--- src/rtl/tree_node_sequencer_pkg.sv ---
// Shared state encoding and sizing helper for the tree node sequencer.
package tree_seq_pkg;

    typedef enum logic [1:0] {
        ST_IDLE,
        ST_LAUNCH,
        ST_WAIT,
        ST_FINISH
    } seq_state_e;

    // Width of a child index; a single child still needs one bit.
    function automatic int idx_width(input int n);
        return (n <= 1) ? 1 : $clog2(n);
    endfunction

endpackage

--- src/rtl/tree_node_sequencer_if.sv ---
// Control bundle between the sequencer and whatever starts it and supervises its children.
interface tree_node_sequencer_if #(
    parameter int NUM_CHILDREN = 5,
    parameter int TIMEOUT_W    = 8
);
    import tree_seq_pkg::*;

    localparam int IDX_W = idx_width(NUM_CHILDREN);

    logic                    start_i;
    logic [TIMEOUT_W-1:0]    timeout_i;
    logic [NUM_CHILDREN-1:0] child_start_o;
    logic [NUM_CHILDREN-1:0] child_done_i;
    logic                    busy_o;
    logic                    done_o;
    logic                    err_o;
    logic [NUM_CHILDREN-1:0] done_mask_o;
    logic [IDX_W-1:0]        err_idx_o;

    modport master (
        output start_i, timeout_i, child_done_i,
        input  child_start_o, busy_o, done_o, err_o, done_mask_o, err_idx_o
    );

    modport slave (
        input  start_i, timeout_i, child_done_i,
        output child_start_o, busy_o, done_o, err_o, done_mask_o, err_idx_o
    );

endinterface

--- src/rtl/tree_node_sequencer_timer.sv ---
// Saturating up-counter measuring a WAIT period against the limit captured at start.
module tree_seq_timer #(
    parameter int WIDTH = 8
) (
    input  logic             clk,
    input  logic             rst,
    input  logic             clear_i,
    input  logic             enable_i,
    input  logic [WIDTH-1:0] limit_i,
    output logic             expired_o
);

    logic [WIDTH-1:0] cnt_q, cnt_d;

    always_comb begin
        cnt_d = cnt_q;
        if (clear_i) begin
            cnt_d = '0;
        end else if (enable_i && (cnt_q != '1)) begin
            cnt_d = cnt_q + 1'b1;
        end
    end

    always_ff @(posedge clk or posedge rst) begin
        if (rst) begin
            cnt_q <= '0;
        end else begin
            cnt_q <= cnt_d;
        end
    end

    // A zero limit disables the timeout entirely.
    assign expired_o = (limit_i != '0) && (cnt_q == limit_i);

endmodule

--- src/rtl/tree_node_sequencer.sv ---
// Launches a set of child blocks (one by one or all at once) and reports completion or timeout.
// state  | meaning
// IDLE   | waiting for start_i
// LAUNCH | one-cycle child_start_o pulse, timer cleared
// WAIT   | collecting child_done_i, timing the wait
// FINISH | one-cycle done_o pulse
module tree_node_sequencer
    import tree_seq_pkg::*;
#(
    parameter int NUM_CHILDREN = 5,
    parameter int TIMEOUT_W    = 8,
    parameter int PARALLEL     = 0
) (
    input logic                 clk,
    input logic                 rst,
    tree_node_sequencer_if.slave bus
);

    localparam int IDX_W = idx_width(NUM_CHILDREN);
    localparam logic [IDX_W-1:0] LAST_IDX = IDX_W'(NUM_CHILDREN - 1);

    seq_state_e              state_q, state_d;
    logic [IDX_W-1:0]        k_q, k_d;
    logic [IDX_W-1:0]        err_idx_q, err_idx_d;
    logic [TIMEOUT_W-1:0]    limit_q, limit_d;
    logic [NUM_CHILDREN-1:0] mask_q, mask_d;
    logic                    err_q, err_d;
    logic [NUM_CHILDREN-1:0] cur_bit, par_mask, child_start;
    logic [IDX_W-1:0]        lowest_free;
    logic                    done_pulse, tmr_clear, tmr_en, tmr_expired;

    assign cur_bit  = NUM_CHILDREN'(1) << k_q;
    assign par_mask = mask_q | bus.child_done_i;

    always_comb begin
        lowest_free = '0;
        for (int i = NUM_CHILDREN - 1; i >= 0; i--) begin
            if (!par_mask[i]) lowest_free = IDX_W'(i);
        end
    end

    always_comb begin
        state_d     = state_q;
        k_d         = k_q;
        limit_d     = limit_q;
        mask_d      = mask_q;
        err_d       = err_q;
        err_idx_d   = err_idx_q;
        child_start = '0;
        done_pulse  = 1'b0;
        tmr_clear   = 1'b0;
        tmr_en      = 1'b0;
        unique case (state_q)
            ST_IDLE: begin
                if (bus.start_i) begin
                    mask_d    = '0;
                    err_d     = 1'b0;
                    err_idx_d = '0;
                    limit_d   = bus.timeout_i;
                    k_d       = '0;
                    state_d   = ST_LAUNCH;
                end
            end
            ST_LAUNCH: begin
                child_start = (PARALLEL != 0) ? '1 : cur_bit;
                tmr_clear   = 1'b1;
                state_d     = ST_WAIT;
            end
            ST_WAIT: begin
                // Completion is evaluated before expiry so a done on the expiry cycle wins.
                if (PARALLEL != 0) begin
                    mask_d = par_mask;
                    if (&par_mask) begin
                        state_d = ST_FINISH;
                    end else if (tmr_expired) begin
                        err_d     = 1'b1;
                        err_idx_d = lowest_free;
                        state_d   = ST_FINISH;
                    end else begin
                        tmr_en = 1'b1;
                    end
                end else if (|(bus.child_done_i & cur_bit)) begin
                    mask_d = mask_q | cur_bit;
                    if (k_q == LAST_IDX) begin
                        state_d = ST_FINISH;
                    end else begin
                        k_d     = k_q + 1'b1;
                        state_d = ST_LAUNCH;
                    end
                end else if (tmr_expired) begin
                    err_d     = 1'b1;
                    err_idx_d = k_q;
                    state_d   = ST_FINISH;
                end else begin
                    tmr_en = 1'b1;
                end
            end
            ST_FINISH: begin
                done_pulse = 1'b1;
                state_d    = ST_IDLE;
            end
            default: state_d = ST_IDLE;
        endcase
    end

    always_ff @(posedge clk or posedge rst) begin
        if (rst) begin
            state_q   <= ST_IDLE;
            k_q       <= '0;
            limit_q   <= '0;
            mask_q    <= '0;
            err_q     <= 1'b0;
            err_idx_q <= '0;
        end else begin
            state_q   <= state_d;
            k_q       <= k_d;
            limit_q   <= limit_d;
            mask_q    <= mask_d;
            err_q     <= err_d;
            err_idx_q <= err_idx_d;
        end
    end

    tree_seq_timer #(.WIDTH(TIMEOUT_W)) u_timer (
        .clk       (clk),
        .rst       (rst),
        .clear_i   (tmr_clear),
        .enable_i  (tmr_en),
        .limit_i   (limit_q),
        .expired_o (tmr_expired)
    );

    assign bus.child_start_o = child_start;
    assign bus.busy_o        = (state_q != ST_IDLE);
    assign bus.done_o        = done_pulse;
    assign bus.err_o         = err_q;
    assign bus.done_mask_o   = mask_q;
    assign bus.err_idx_o     = err_idx_q;

endmodule
--- src/flat_wrapper.sv ---
// flat-port wrapper written by rule: the top's interface ports become plain ports
module tree_node_sequencer_flat import tree_seq_pkg::*;
#(
    parameter int NUM_CHILDREN = 5,
    parameter int TIMEOUT_W    = 8,
    parameter int PARALLEL     = 0
)
  (clk, rst, bus_start_i, bus_timeout_i, bus_child_done_i, bus_child_start_o, bus_busy_o, bus_done_o, bus_err_o, bus_done_mask_o, bus_err_idx_o);
  tree_node_sequencer_if #(.NUM_CHILDREN(NUM_CHILDREN), .TIMEOUT_W(TIMEOUT_W)) bus_i ();
  input logic clk;
  input logic rst;
  input wire logic [$bits(bus_i.start_i)-1:0] bus_start_i;
  input wire logic [$bits(bus_i.timeout_i)-1:0] bus_timeout_i;
  input wire logic [$bits(bus_i.child_done_i)-1:0] bus_child_done_i;
  output wire logic [$bits(bus_i.child_start_o)-1:0] bus_child_start_o;
  output wire logic [$bits(bus_i.busy_o)-1:0] bus_busy_o;
  output wire logic [$bits(bus_i.done_o)-1:0] bus_done_o;
  output wire logic [$bits(bus_i.err_o)-1:0] bus_err_o;
  output wire logic [$bits(bus_i.done_mask_o)-1:0] bus_done_mask_o;
  output wire logic [$bits(bus_i.err_idx_o)-1:0] bus_err_idx_o;
  assign bus_i.start_i = bus_start_i;
  assign bus_i.timeout_i = bus_timeout_i;
  assign bus_i.child_done_i = bus_child_done_i;
  assign bus_child_start_o = bus_i.child_start_o;
  assign bus_busy_o = bus_i.busy_o;
  assign bus_done_o = bus_i.done_o;
  assign bus_err_o = bus_i.err_o;
  assign bus_done_mask_o = bus_i.done_mask_o;
  assign bus_err_idx_o = bus_i.err_idx_o;
  tree_node_sequencer #(.NUM_CHILDREN(NUM_CHILDREN), .TIMEOUT_W(TIMEOUT_W), .PARALLEL(PARALLEL)) u_core (.clk(clk), .rst(rst), .bus(bus_i));
endmodule
--- config.mk ---
export PLATFORM = ihp-sg13g2
export DESIGN_NAME = tree_node_sequencer_flat
export DESIGN_NICKNAME = d
export VERILOG_FILES = /design/src/rtl/tree_node_sequencer_pkg.sv /design/src/rtl/tree_node_sequencer_if.sv /design/src/rtl/tree_node_sequencer_timer.sv /design/src/rtl/tree_node_sequencer.sv /design/src/flat_wrapper.sv
export SDC_FILE = /design/constraint.sdc
export NUM_CORES = 1
export LEC_CHECK = 0
export ABC_AREA = 1
export ABC_CLOCK_PERIOD_IN_PS = 1300
export BUFFER_PORTS_ARGS = -buffer_cell sg13g2_buf_2
export CAP_MARGIN = 15
export CORE_UTILIZATION = 56
export DETAILED_ROUTE_END_ITERATION = 16
export GPL_TIMING_DRIVEN = 0
export PLACE_DENSITY = 0.85
export REMOVE_ABC_BUFFERS = 1
export SYNTH_ARGS = -nofsm -noshare
export SYNTH_HDL_FRONTEND = slang
export SYNTH_SLANG_ARGS = --single-unit
--- constraint.sdc ---
create_clock -name clk -period 1.3 [get_ports clk]
set_input_delay 0.195 -clock clk [delete_from_list [all_inputs] [get_ports clk]]
set_output_delay 0.195 -clock clk [all_outputs]
set_load 0.1 [all_outputs]
==> results of run 1 <==
cells by family (layout without fill, tap and decap cells):
group,Yosys count,count (layout),share of synthesized area
compound gates,19,19,0.0561
simple gates,126,126,0.327
flops,30,30,0.474
buf+inv,29,83,0.0673
xor+xnor,10,10,0.0468
mux,5,5,0.0292
cells in the final DEF (no fill, tap or decap), drive strengths merged:
cell,netlist,routed
a21oi,12,12
a22oi,1,1
and2,2,2
buf,5,57
dfrbpq,30,30
inv,24,26
mux2,5,5
nand2,54,54
nand2b,3,3
nand3,19,19
nand4,3,3
nor2,36,36
nor2b,4,4
nor3,5,5
o21ai,6,6
xnor2,7,7
xor2,3,3
how the worst min path moves through the flow:
stage	cells past startpoint	from	end	slack [ps]
3_3_place_gp	2	u_core.bus.done_mask_o[2]	u_core.bus.done_mask_o[2]	270
4_1_cts	3	bus_timeout_i[5]	u_core.limit_q[5]	130
6_report	3	bus_timeout_i[5]	u_core.limit_q[5]	140
3_5_place_dp	2	u_core.bus.done_mask_o[2]	u_core.bus.done_mask_o[2]	280
5_1_grt	3	bus_timeout_i[7]	u_core.limit_q[7]	120
2_1_floorplan	2	u_core.u_timer.cnt_q[4]	u_core.u_timer.cnt_q[4]	290
flip-flops by register name, summed over array words and instances, names as in the netlist:
name and count:
u_core.bus.err_idx_o 3, u_core.k_q 3, u_core.bus.done_mask_o 5, u_core.state_q 2
u_core.u_timer.cnt_q 8, u_core.bus.err_o 1, u_core.limit_q 8
report_power, final:
group | internal (W) | total [W] | switching, W
registers | 0.00168 | 0.00186 | 0.000179
clock network | 0.000257 | 0.000488 | 0.000231
logic | 0.000507 | 0.00163 | 0.00112
total | 0.00245 | 0.00398 | 0.00153
final cells by class:
cell class                 count  share of cell area
timing repair buffer          48               0.129
multi-input combinational    160               0.397
sequential                    30               0.400
clock buffer                   9              0.0353
inverter                      24              0.0358
clock inverter                 2             0.00294
worst reg2reg max path, stage by stage (launching register included):
cell and delay (ps):
dfrbpq_1 240, nand3_1 180, nor3_2 170, nand4_1 180, nand3_1 90, buf_4 120, nand3_1 80, nand2_1 50
repair_timing:
item	CTS	global route
setup endpoints to repair	14	27
resized for setup	12	16
setup buffers	1	4
hold endpoints to repair	0	0
pin swaps	1	4
stage by stage:
step	setup WS, ps	hold slack (ps)
floorplan	-349	291
global placement	-254	271
detailed placement	-286	277
CTS	-4.95	129
global route	-13.0	119
finish	71.7	136
metal layers:
metal | part of all wire | track usage | routed length (µm) | vias to the layer above
Metal1 | - | - | - | 825
Metal2 | 0.54 | 0.199 | 3280 | 730
Metal3 | 0.42 | 0.102 | 2570 | 46
Metal4 | 0.032 | 0 | 192 | 2
Metal5 | 0.00083 | 0 | 5 | -
==> flow_summary.toml, run 1 <==
[place]
dp_cells = 257
place.gp.congestion = 0.495
placed_area_um2 = 3390
hpwl_um = 4480
port_buffers = 31

[critical_path]
critical_path_required_ps = 1400
cp.depth = 7
cp_common_cell = "nand3_1"
cp.arrival_ps = 1330
end_kind = "flip-flop"
cp_top_family = "simple AND/OR/NAND/NOR gates"
critPathMaxStageDelay_ps = 240
crit_fanout = 7
crit_slowest_cell = "dfrbpq_1"
reg2reg_depth = 7
r2r_end = "u_core.u_timer.cnt_q[0]"
rrSetupSlack_ps = 70
path_cells = "nand3_1 > nor3_2 > nand4_1 > nand3_1 > buf_4 > nand3_1 > nand2_1"
critical_path_class = "flip-flop to flip-flop"
cp-start-kind = "flip-flop"
cp_num_buf_inv = 1
cp-endpoint = "u_core.u_timer.cnt_q[0]"
startpoint = "u_core.u_timer.cnt_q[2]"
reg2reg_from = "u_core.u_timer.cnt_q[2]"

[clock_tree]
cts_made_buffers = 9
cts_max_path_buffers = 2
clk_pin_slew_ps = 40
clock_latency_ps = 220
cts_tree = "built"
clock_sinks = 30
holdBufCountCts = 0
cts_max_level = 3
root_buffer = "buf_4"

[sta]
setup_violations = 0
drv_fanout = 0
period_minus_slack_ps = 1230
hold_viol = 0
slew_viol_final = 0
worstMarginPinSlew_ps = 239
fmax_mhz = 814
slew_headroom = 0.905
fin_crit_sh = 0.945
tns_ps = 0
clock-skew-final_ps = 3.68

[logic_synthesis]
synth_area_leader_cell = "dfrbpq_1"
synth_top_area_frac = 0.474
synth_cell_types = 23
ys_seq_area_frac = 0.474
synth_common_cells = "nand2_1, nor2_1, dfrbpq_1"
ys_warn_count = 1
ys_ff_latch = 30
synth_area_leaders = "dfrbpq_1, nand2_1, nor2_1, nand3_1, inv_1"
netlist_instances = 219
ys.flop_type = "dfrbpq_1"
synth_most_common_cell = "nand2_1"
avgSynthCellArea_um2 = 14.2
synth_area_um2 = 3100

[floorplanning]
fp.dieW_um = 109
fp-row-count = 19
tap_cells = 0
coreArea_um2 = 5310
dieHeight_um = 109
die_area_um2 = 12000
initial_core_util = 0.584
ios = 32

[global_routing]
grt_max_degree = 9
grt_usage = 0.0719
grt_pass1_vias = 1535
grt_pass1_wl_um = 9320
grt-ovfl-total = 0
antenna_found_initial = 0

[power]
power_density_nw_per_um2 = 1080
p_leak_nw = 123
p_total_w = 0.00398
irDropWorstVdd_uv = 8670

[job]
maxCapViolCount = 0

[routing]
drt-pass1-iter-count = 4
ant_nets = 0
wl_per_cell_um = 22.1
route.detailed.drc = 0
vias_per_cell = 5.87
drt_iter0_markers = 145
routed_wl_um = 6050
num_vias = 1603

[finish]
fin_nets = 289
final-seq-area_um2 = 1480
postLayoutCoreUtil = 0.697
multi_input_area_um2 = 1470
drive_gt1_frac = 0.249
area_growth_pct = 19.2
num_antenna_cells = 0
fin_cells = 273
fillers = 258
post-route-cell-area_um2 = 3700

[run_status]
outcome = "finished clean"

[worst_hold_path]
min_path_type = "primary input to flip-flop"
Power figures use the tool's default switching activity.
==> run 2: changes to the inputs <==
--- a/config.mk
+++ b/config.mk
@@ -9,10 +9,14 @@
 export ABC_CLOCK_PERIOD_IN_PS = 1300
 export BUFFER_PORTS_ARGS = -buffer_cell sg13g2_buf_2
 export CAP_MARGIN = 15
-export CORE_UTILIZATION = 56
+export CELL_PAD_IN_SITES_DETAIL_PLACEMENT = 1
+export CELL_PAD_IN_SITES_GLOBAL_PLACEMENT = 2
+export CORE_ASPECT_RATIO = 1.5
+export CORE_MARGIN = 25
+export CORE_UTILIZATION = 35
 export DETAILED_ROUTE_END_ITERATION = 16
 export GPL_TIMING_DRIVEN = 0
-export PLACE_DENSITY = 0.85
+export PLACE_DENSITY = 0.84
 export REMOVE_ABC_BUFFERS = 1
 export SYNTH_ARGS = -nofsm -noshare
 export SYNTH_HDL_FRONTEND = slang
==> flow_summary.toml, run 2 (synthesis results as in run 1) <==
[sta]
slew_viol_final = 0
drv_fanout = 0
holdWs_ps = 132
worstMarginPinSlew_ps = 272
slew_headroom = 0.892
setup_violations = 0
hold_viol = 0
period_minus_slack_ps = 1240
fmax_mhz = 810
fin_crit_sh = 0.950
layout_setup_ws_ps = 65.0
clock-skew-final_ps = 4.25

[power]
p_sw_w = 0.00158
irDropWorstVdd_uv = 6980
comb_power_share = 0.422
p_int_w = 0.00249
power_frac_seq = 0.458
p_leak_nw = 295
clkPwrFrac = 0.120
power_density_nw_per_um2 = 1080
swShare = 0.388

[floorplanning]
coreArea_um2 = 8650
dieHeight_um = 165
fp-row-count = 30
initial_core_util = 0.358
die_area_um2 = 21000
tap_cells = 0
fp.dieW_um = 127
ios = 32

[clock_tree]
clk_pin_slew_ps = 40
clock_sinks = 30
cts_max_level = 3
cts_tree = "built"
clock_latency_ps = 230
root_buffer = "buf_4"
cts_made_buffers = 9
cts_max_path_buffers = 2

[place]
place.gp.congestion = 0.486
port_buffers = 31
placed_area_um2 = 3390
pre_cts_ws_ps = -374
hpwl_um = 5510

[routing]
drt-pass1-iter-count = 4
num_vias = 1549
ant_nets = 0
drt_iter0_markers = 83
vias_per_cell = 5.57
routed_wl_um = 7200
wl_per_cell_um = 25.9
route.detailed.drc = 0

[global_routing]
grt-ovfl-total = 0
antenna_found_initial = 0
grt-busiest-layer = "Metal2"
grt_pass1_vias = 1605
grt_pass1_wl_um = 11100
metal4_usage = 0
use_metal2 = 0.149
grt_max_degree = 9
grt_usage = 0.0508
use_metal3 = 0.0647

[finish]
post-route-cell-area_um2 = 3770
fin_nets = 294
drive_gt1_frac = 0.263
area_growth_pct = 21.6
final_cell_mix = "nand2_1, buf_2, nor2_1"
fillers = 651
num_antenna_cells = 0
final_common_cell = "nand2_1"

[worst_hold_path]
min_path_type = "primary input to flip-flop"

[job]
maxCapViolCount = 0

[critical_path]
critical_path_required_ps = 1410
cp-start-kind = "flip-flop"
crit_fanout = 8
critical_path_class = "flip-flop to flip-flop"
cp.arrival_ps = 1340
end_kind = "flip-flop"

[run_status]
outcome = "finished clean"
run 2: cell count changes in the layout (fill, tap and decap cells not counted):
cell / delta
buf_1: +2
buf_4: +2
buf_8: +1
dfrbpq_1: +1
dfrbpq_2: -1
inv_1: -1
inv_2: +1
nand2_1: -2
nand2_2: +2
run 2: routing by layer:
layer	up-vias	routed length, µm
Metal1	841	-
Metal2	690	4520
Metal3	18	2610
Metal4	0	72
Metal5	-	0
run 2: through the flow:
stage / total power, W / cells / TNS [ps] / util
floorplan: 0.00301 / 214 / -2990 / -
global placement: 0.00337 / 245 / -2450 / 0.382
detailed placement: 0.00345 / 257 / -3210 / 0.392
CTS: 0.00399 / 270 / -6.11 / 0.419
global route: 0.00431 / 278 / -33.2 / 0.436
finish: 0.00407 / 278 / 0 / 0.436
run 2: worst paths after layout:
check | from | to | slack [ps] | depth (start not counted)
setup / recovery | u_core.state_q[1] | u_core.u_timer.cnt_q[0] | 60 | 8
hold / removal | bus_timeout_i[7] | u_core.limit_q[7] | 130 | 3
setup reg to reg | u_core.state_q[1] | u_core.u_timer.cnt_q[0] | 60 | 8
hold reg to reg | u_core.bus.done_mask_o[1] | u_core.bus.done_mask_o[1] | 280 | 2
max in group asynchronous | rst | u_core.bus.err_o | 430 | 5
min in group asynchronous | rst | u_core.u_timer.cnt_q[1] | 290 | 3
run 2: cell type report:
cell class,count,area [µm²],share of cell area
Multi-Input combinational cell,160,1480,0.391
Sequential cell,30,1480,0.392
Timing Repair Buffer,53,543,0.144
Clock buffer,9,131,0.0346
Inverter,24,134,0.0356
Clock inverter,2,10.9,0.00289
run 2: timing repair:
item	CTS	global route
setup buffers	2	8
gates resized for setup	16	22
pin swaps	4	8
endpoints found under the setup margin	26	24
hold buffers	0	0
run 2: critical path, stage by stage (launching register included):
cell and delay (ps):
dfrbpq_1 220, inv_2 60, nor2_2 160, nand2_1 120, nor3_2 150, nand3_1 160, buf_2 130, nand3_1 50
nand2_1 60
run 2: power groups by stage:
stage | Combinational, W | Clock, W | Sequential, W
floorplan | 0.000863 | 0 | 0.00215
global placement | 0.00151 | 0 | 0.00186
detailed placement | 0.00159 | 0 | 0.00186
CTS | 0.00163 | 0.000508 | 0.00185
global route | 0.00187 | 0.000547 | 0.00190
finish | 0.00172 | 0.000490 | 0.00186
==> run 3: changes to the inputs <==
--- a/config.mk
+++ b/config.mk
@@ -6,17 +6,17 @@
 export NUM_CORES = 1
 export LEC_CHECK = 0
 export ABC_AREA = 1
-export ABC_CLOCK_PERIOD_IN_PS = 1300
+export ABC_CLOCK_PERIOD_IN_PS = 1070
 export BUFFER_PORTS_ARGS = -buffer_cell sg13g2_buf_2
 export CAP_MARGIN = 15
 export CELL_PAD_IN_SITES_DETAIL_PLACEMENT = 1
 export CELL_PAD_IN_SITES_GLOBAL_PLACEMENT = 2
 export CORE_ASPECT_RATIO = 1.5
 export CORE_MARGIN = 25
-export CORE_UTILIZATION = 35
+export CORE_UTILIZATION = 32
 export DETAILED_ROUTE_END_ITERATION = 16
 export GPL_TIMING_DRIVEN = 0
-export PLACE_DENSITY = 0.84
+export PLACE_DENSITY = 0.81
 export REMOVE_ABC_BUFFERS = 1
 export SYNTH_ARGS = -nofsm -noshare
 export SYNTH_HDL_FRONTEND = slang
==> constraint.sdc (replaced) <==
create_clock -name clk -period 1.07 [get_ports clk]
set_input_delay 0.1605 -clock clk [delete_from_list [all_inputs] [get_ports clk]]
set_output_delay 0.1605 -clock clk [all_outputs]
set_load 0.1 [all_outputs]
==> flow_summary.toml, run 3 (synthesis results as in run 1) <==
[global_routing]
antenna_found_initial = 0
grt_max_degree = 9
grt_pass1_vias = 1816
grt_pass1_wl_um = 12200
grt_usage = 0.0504
grt-ovfl-total = 0

[routing]
vias_per_cell = 5.38
num_vias = 1707
drt_iter0_markers = 121
wl_per_cell_um = 25.5
wl_metal3_um = 2810
metal2_length_um = 5140
drt-pass1-iter-count = 4
routed_wl_um = 8100
route.detailed.drc = 0
dr_wl_metal4_um = 149
ant_nets = 0

[floorplanning]
die_area_um2 = 22200
fp-row-count = 31
initial_core_util = 0.332
ios = 32
fp.dieW_um = 130
coreArea_um2 = 9340
dieHeight_um = 171
tap_cells = 0

[sta]
clock-skew-final_ps = 4.78
drv_fanout = 0
slew_headroom = 0.898
worstMarginPinSlew_ps = 256
slew_viol_final = 0
hold_viol = 0
holdWs_ps = 99.8
fin_crit_sh = 1.08
fmax_mhz = 866
rsz0062_at_grt = "yes"
setup_violations = 18
period_minus_slack_ps = 1150
layout_setup_ws_ps = -84.6

[critical_path]
reg2reg_from = "u_core.k_q[1]"
r2r_end = "u_core.k_q[2]"
end_kind = "flip-flop"
critical_path_class = "flip-flop to flip-flop"
crit_fanout = 8
reg2reg_depth = 10
cp-start-kind = "flip-flop"
rrSetupSlack_ps = -80
cp.arrival_ps = 1260
critical_path_required_ps = 1180

[clock_tree]
cts_max_level = 3
cts_max_path_buffers = 2
cts_tree = "built"
clock_sinks = 30
root_buffer = "buf_4"
clock_latency_ps = 230
clk_pin_slew_ps = 40
cts_made_buffers = 9
holdBufCountCts = 0

[finish]
postLayoutCoreUtil = 0.462
fin_nets = 333
num_antenna_cells = 0
final_cell_mix = "buf_1, nand2_1, buf_2"
final_common_cell = "buf_1"
fillers = 692
area_growth_pct = 38.9
final-seq-area_um2 = 1500
drive_gt1_frac = 0.375
multi_input_area_um2 = 1560

[power]
power_density_nw_per_um2 = 1280
p_leak_nw = 307
irDropWorstVdd_uv = 8690

[worst_hold_path]
min_path_type = "primary input to flip-flop"
hold_depth = 3
hold_end = "u_core.limit_q[4]"
hold_start = "bus_timeout_i[4]"

[place]
place.gp.congestion = 0.459
pre_cts_ws_ps = -623
port_buffers = 31
hpwl_um = 5560

[run_status]
outcome = "finished, violations left"
violations = "negative setup slack"

[job]
maxCapViolCount = 0
run 3: changes by cell type in the layout (fill, tap and decap cells not counted), sizes merged:
| cell | delta |
|---|---|
| buf | +39 |
run 3: critical path: stages (launching register included):
cell,delay [ps]
dfrbpq_2,220
inv_1,70
nor3_2,140
nand2_1,90
nand2_2,60
nor3_2,60
nor2b_2,90
buf_8,110
nand2_2,70
nand2_1,60
nand2_1,70
run 3: worst max-delay path by stage:
stage	startpoint	endpoint	slack (ps)
final	u_core.k_q[1]	u_core.k_q[2]	-80
after global routing	u_core.k_q[1]	u_core.k_q[2]	-170
after CTS	u_core.k_q[0]	u_core.k_q[0]	-40
after detailed placement	u_core.u_timer.cnt_q[0]	u_core.u_timer.cnt_q[0]	-620
after global placement	u_core.u_timer.cnt_q[0]	u_core.u_timer.cnt_q[5]	-600
after floorplan	u_core.state_q[0]	bus_child_start_o[3]	-540
run 3: per-layer routing:
layer   vias up  GRT usage  part of all wire
Metal4        0    0.00167             0.018
Metal3       19     0.0650              0.35
Metal5        -          0                 0
Metal2      771      0.145              0.63
Metal1      917          -                 -
run 3: final cells by class:
| class | count | area share |
|---|---|---|
| Clock buffer | 9 | 0.0303 |
| Sequential cell | 30 | 0.348 |
| Timing Repair Buffer | 92 | 0.221 |
| Multi-Input combinational cell | 160 | 0.363 |
| Clock inverter | 2 | 0.00253 |
| Inverter | 24 | 0.0358 |
run 3: where the power goes:
part	internal (W)	switching, W
sequential	0.00207	0.000210
clock	0.000313	0.000297
combinational	0.000979	0.00163
run 3: per-stage QoR:
stage	TNS, ps	instance area [µm²]	cells	power, W
global placement	-10450	3310	245	0.00410
detailed placement	-8970	3390	257	0.00420
finish	-610	4310	317	0.00550
global route	-2740	4310	317	0.00580
CTS	-357	4090	306	0.00525
floorplan	-8750	3030	214	0.00366
run 3: timing repair:
action | CTS | global route
resized for setup | 66 | 32
pin swaps | 17 | 21
endpoints found under the setup margin | 33 | 29
setup buffers | 38 | 13
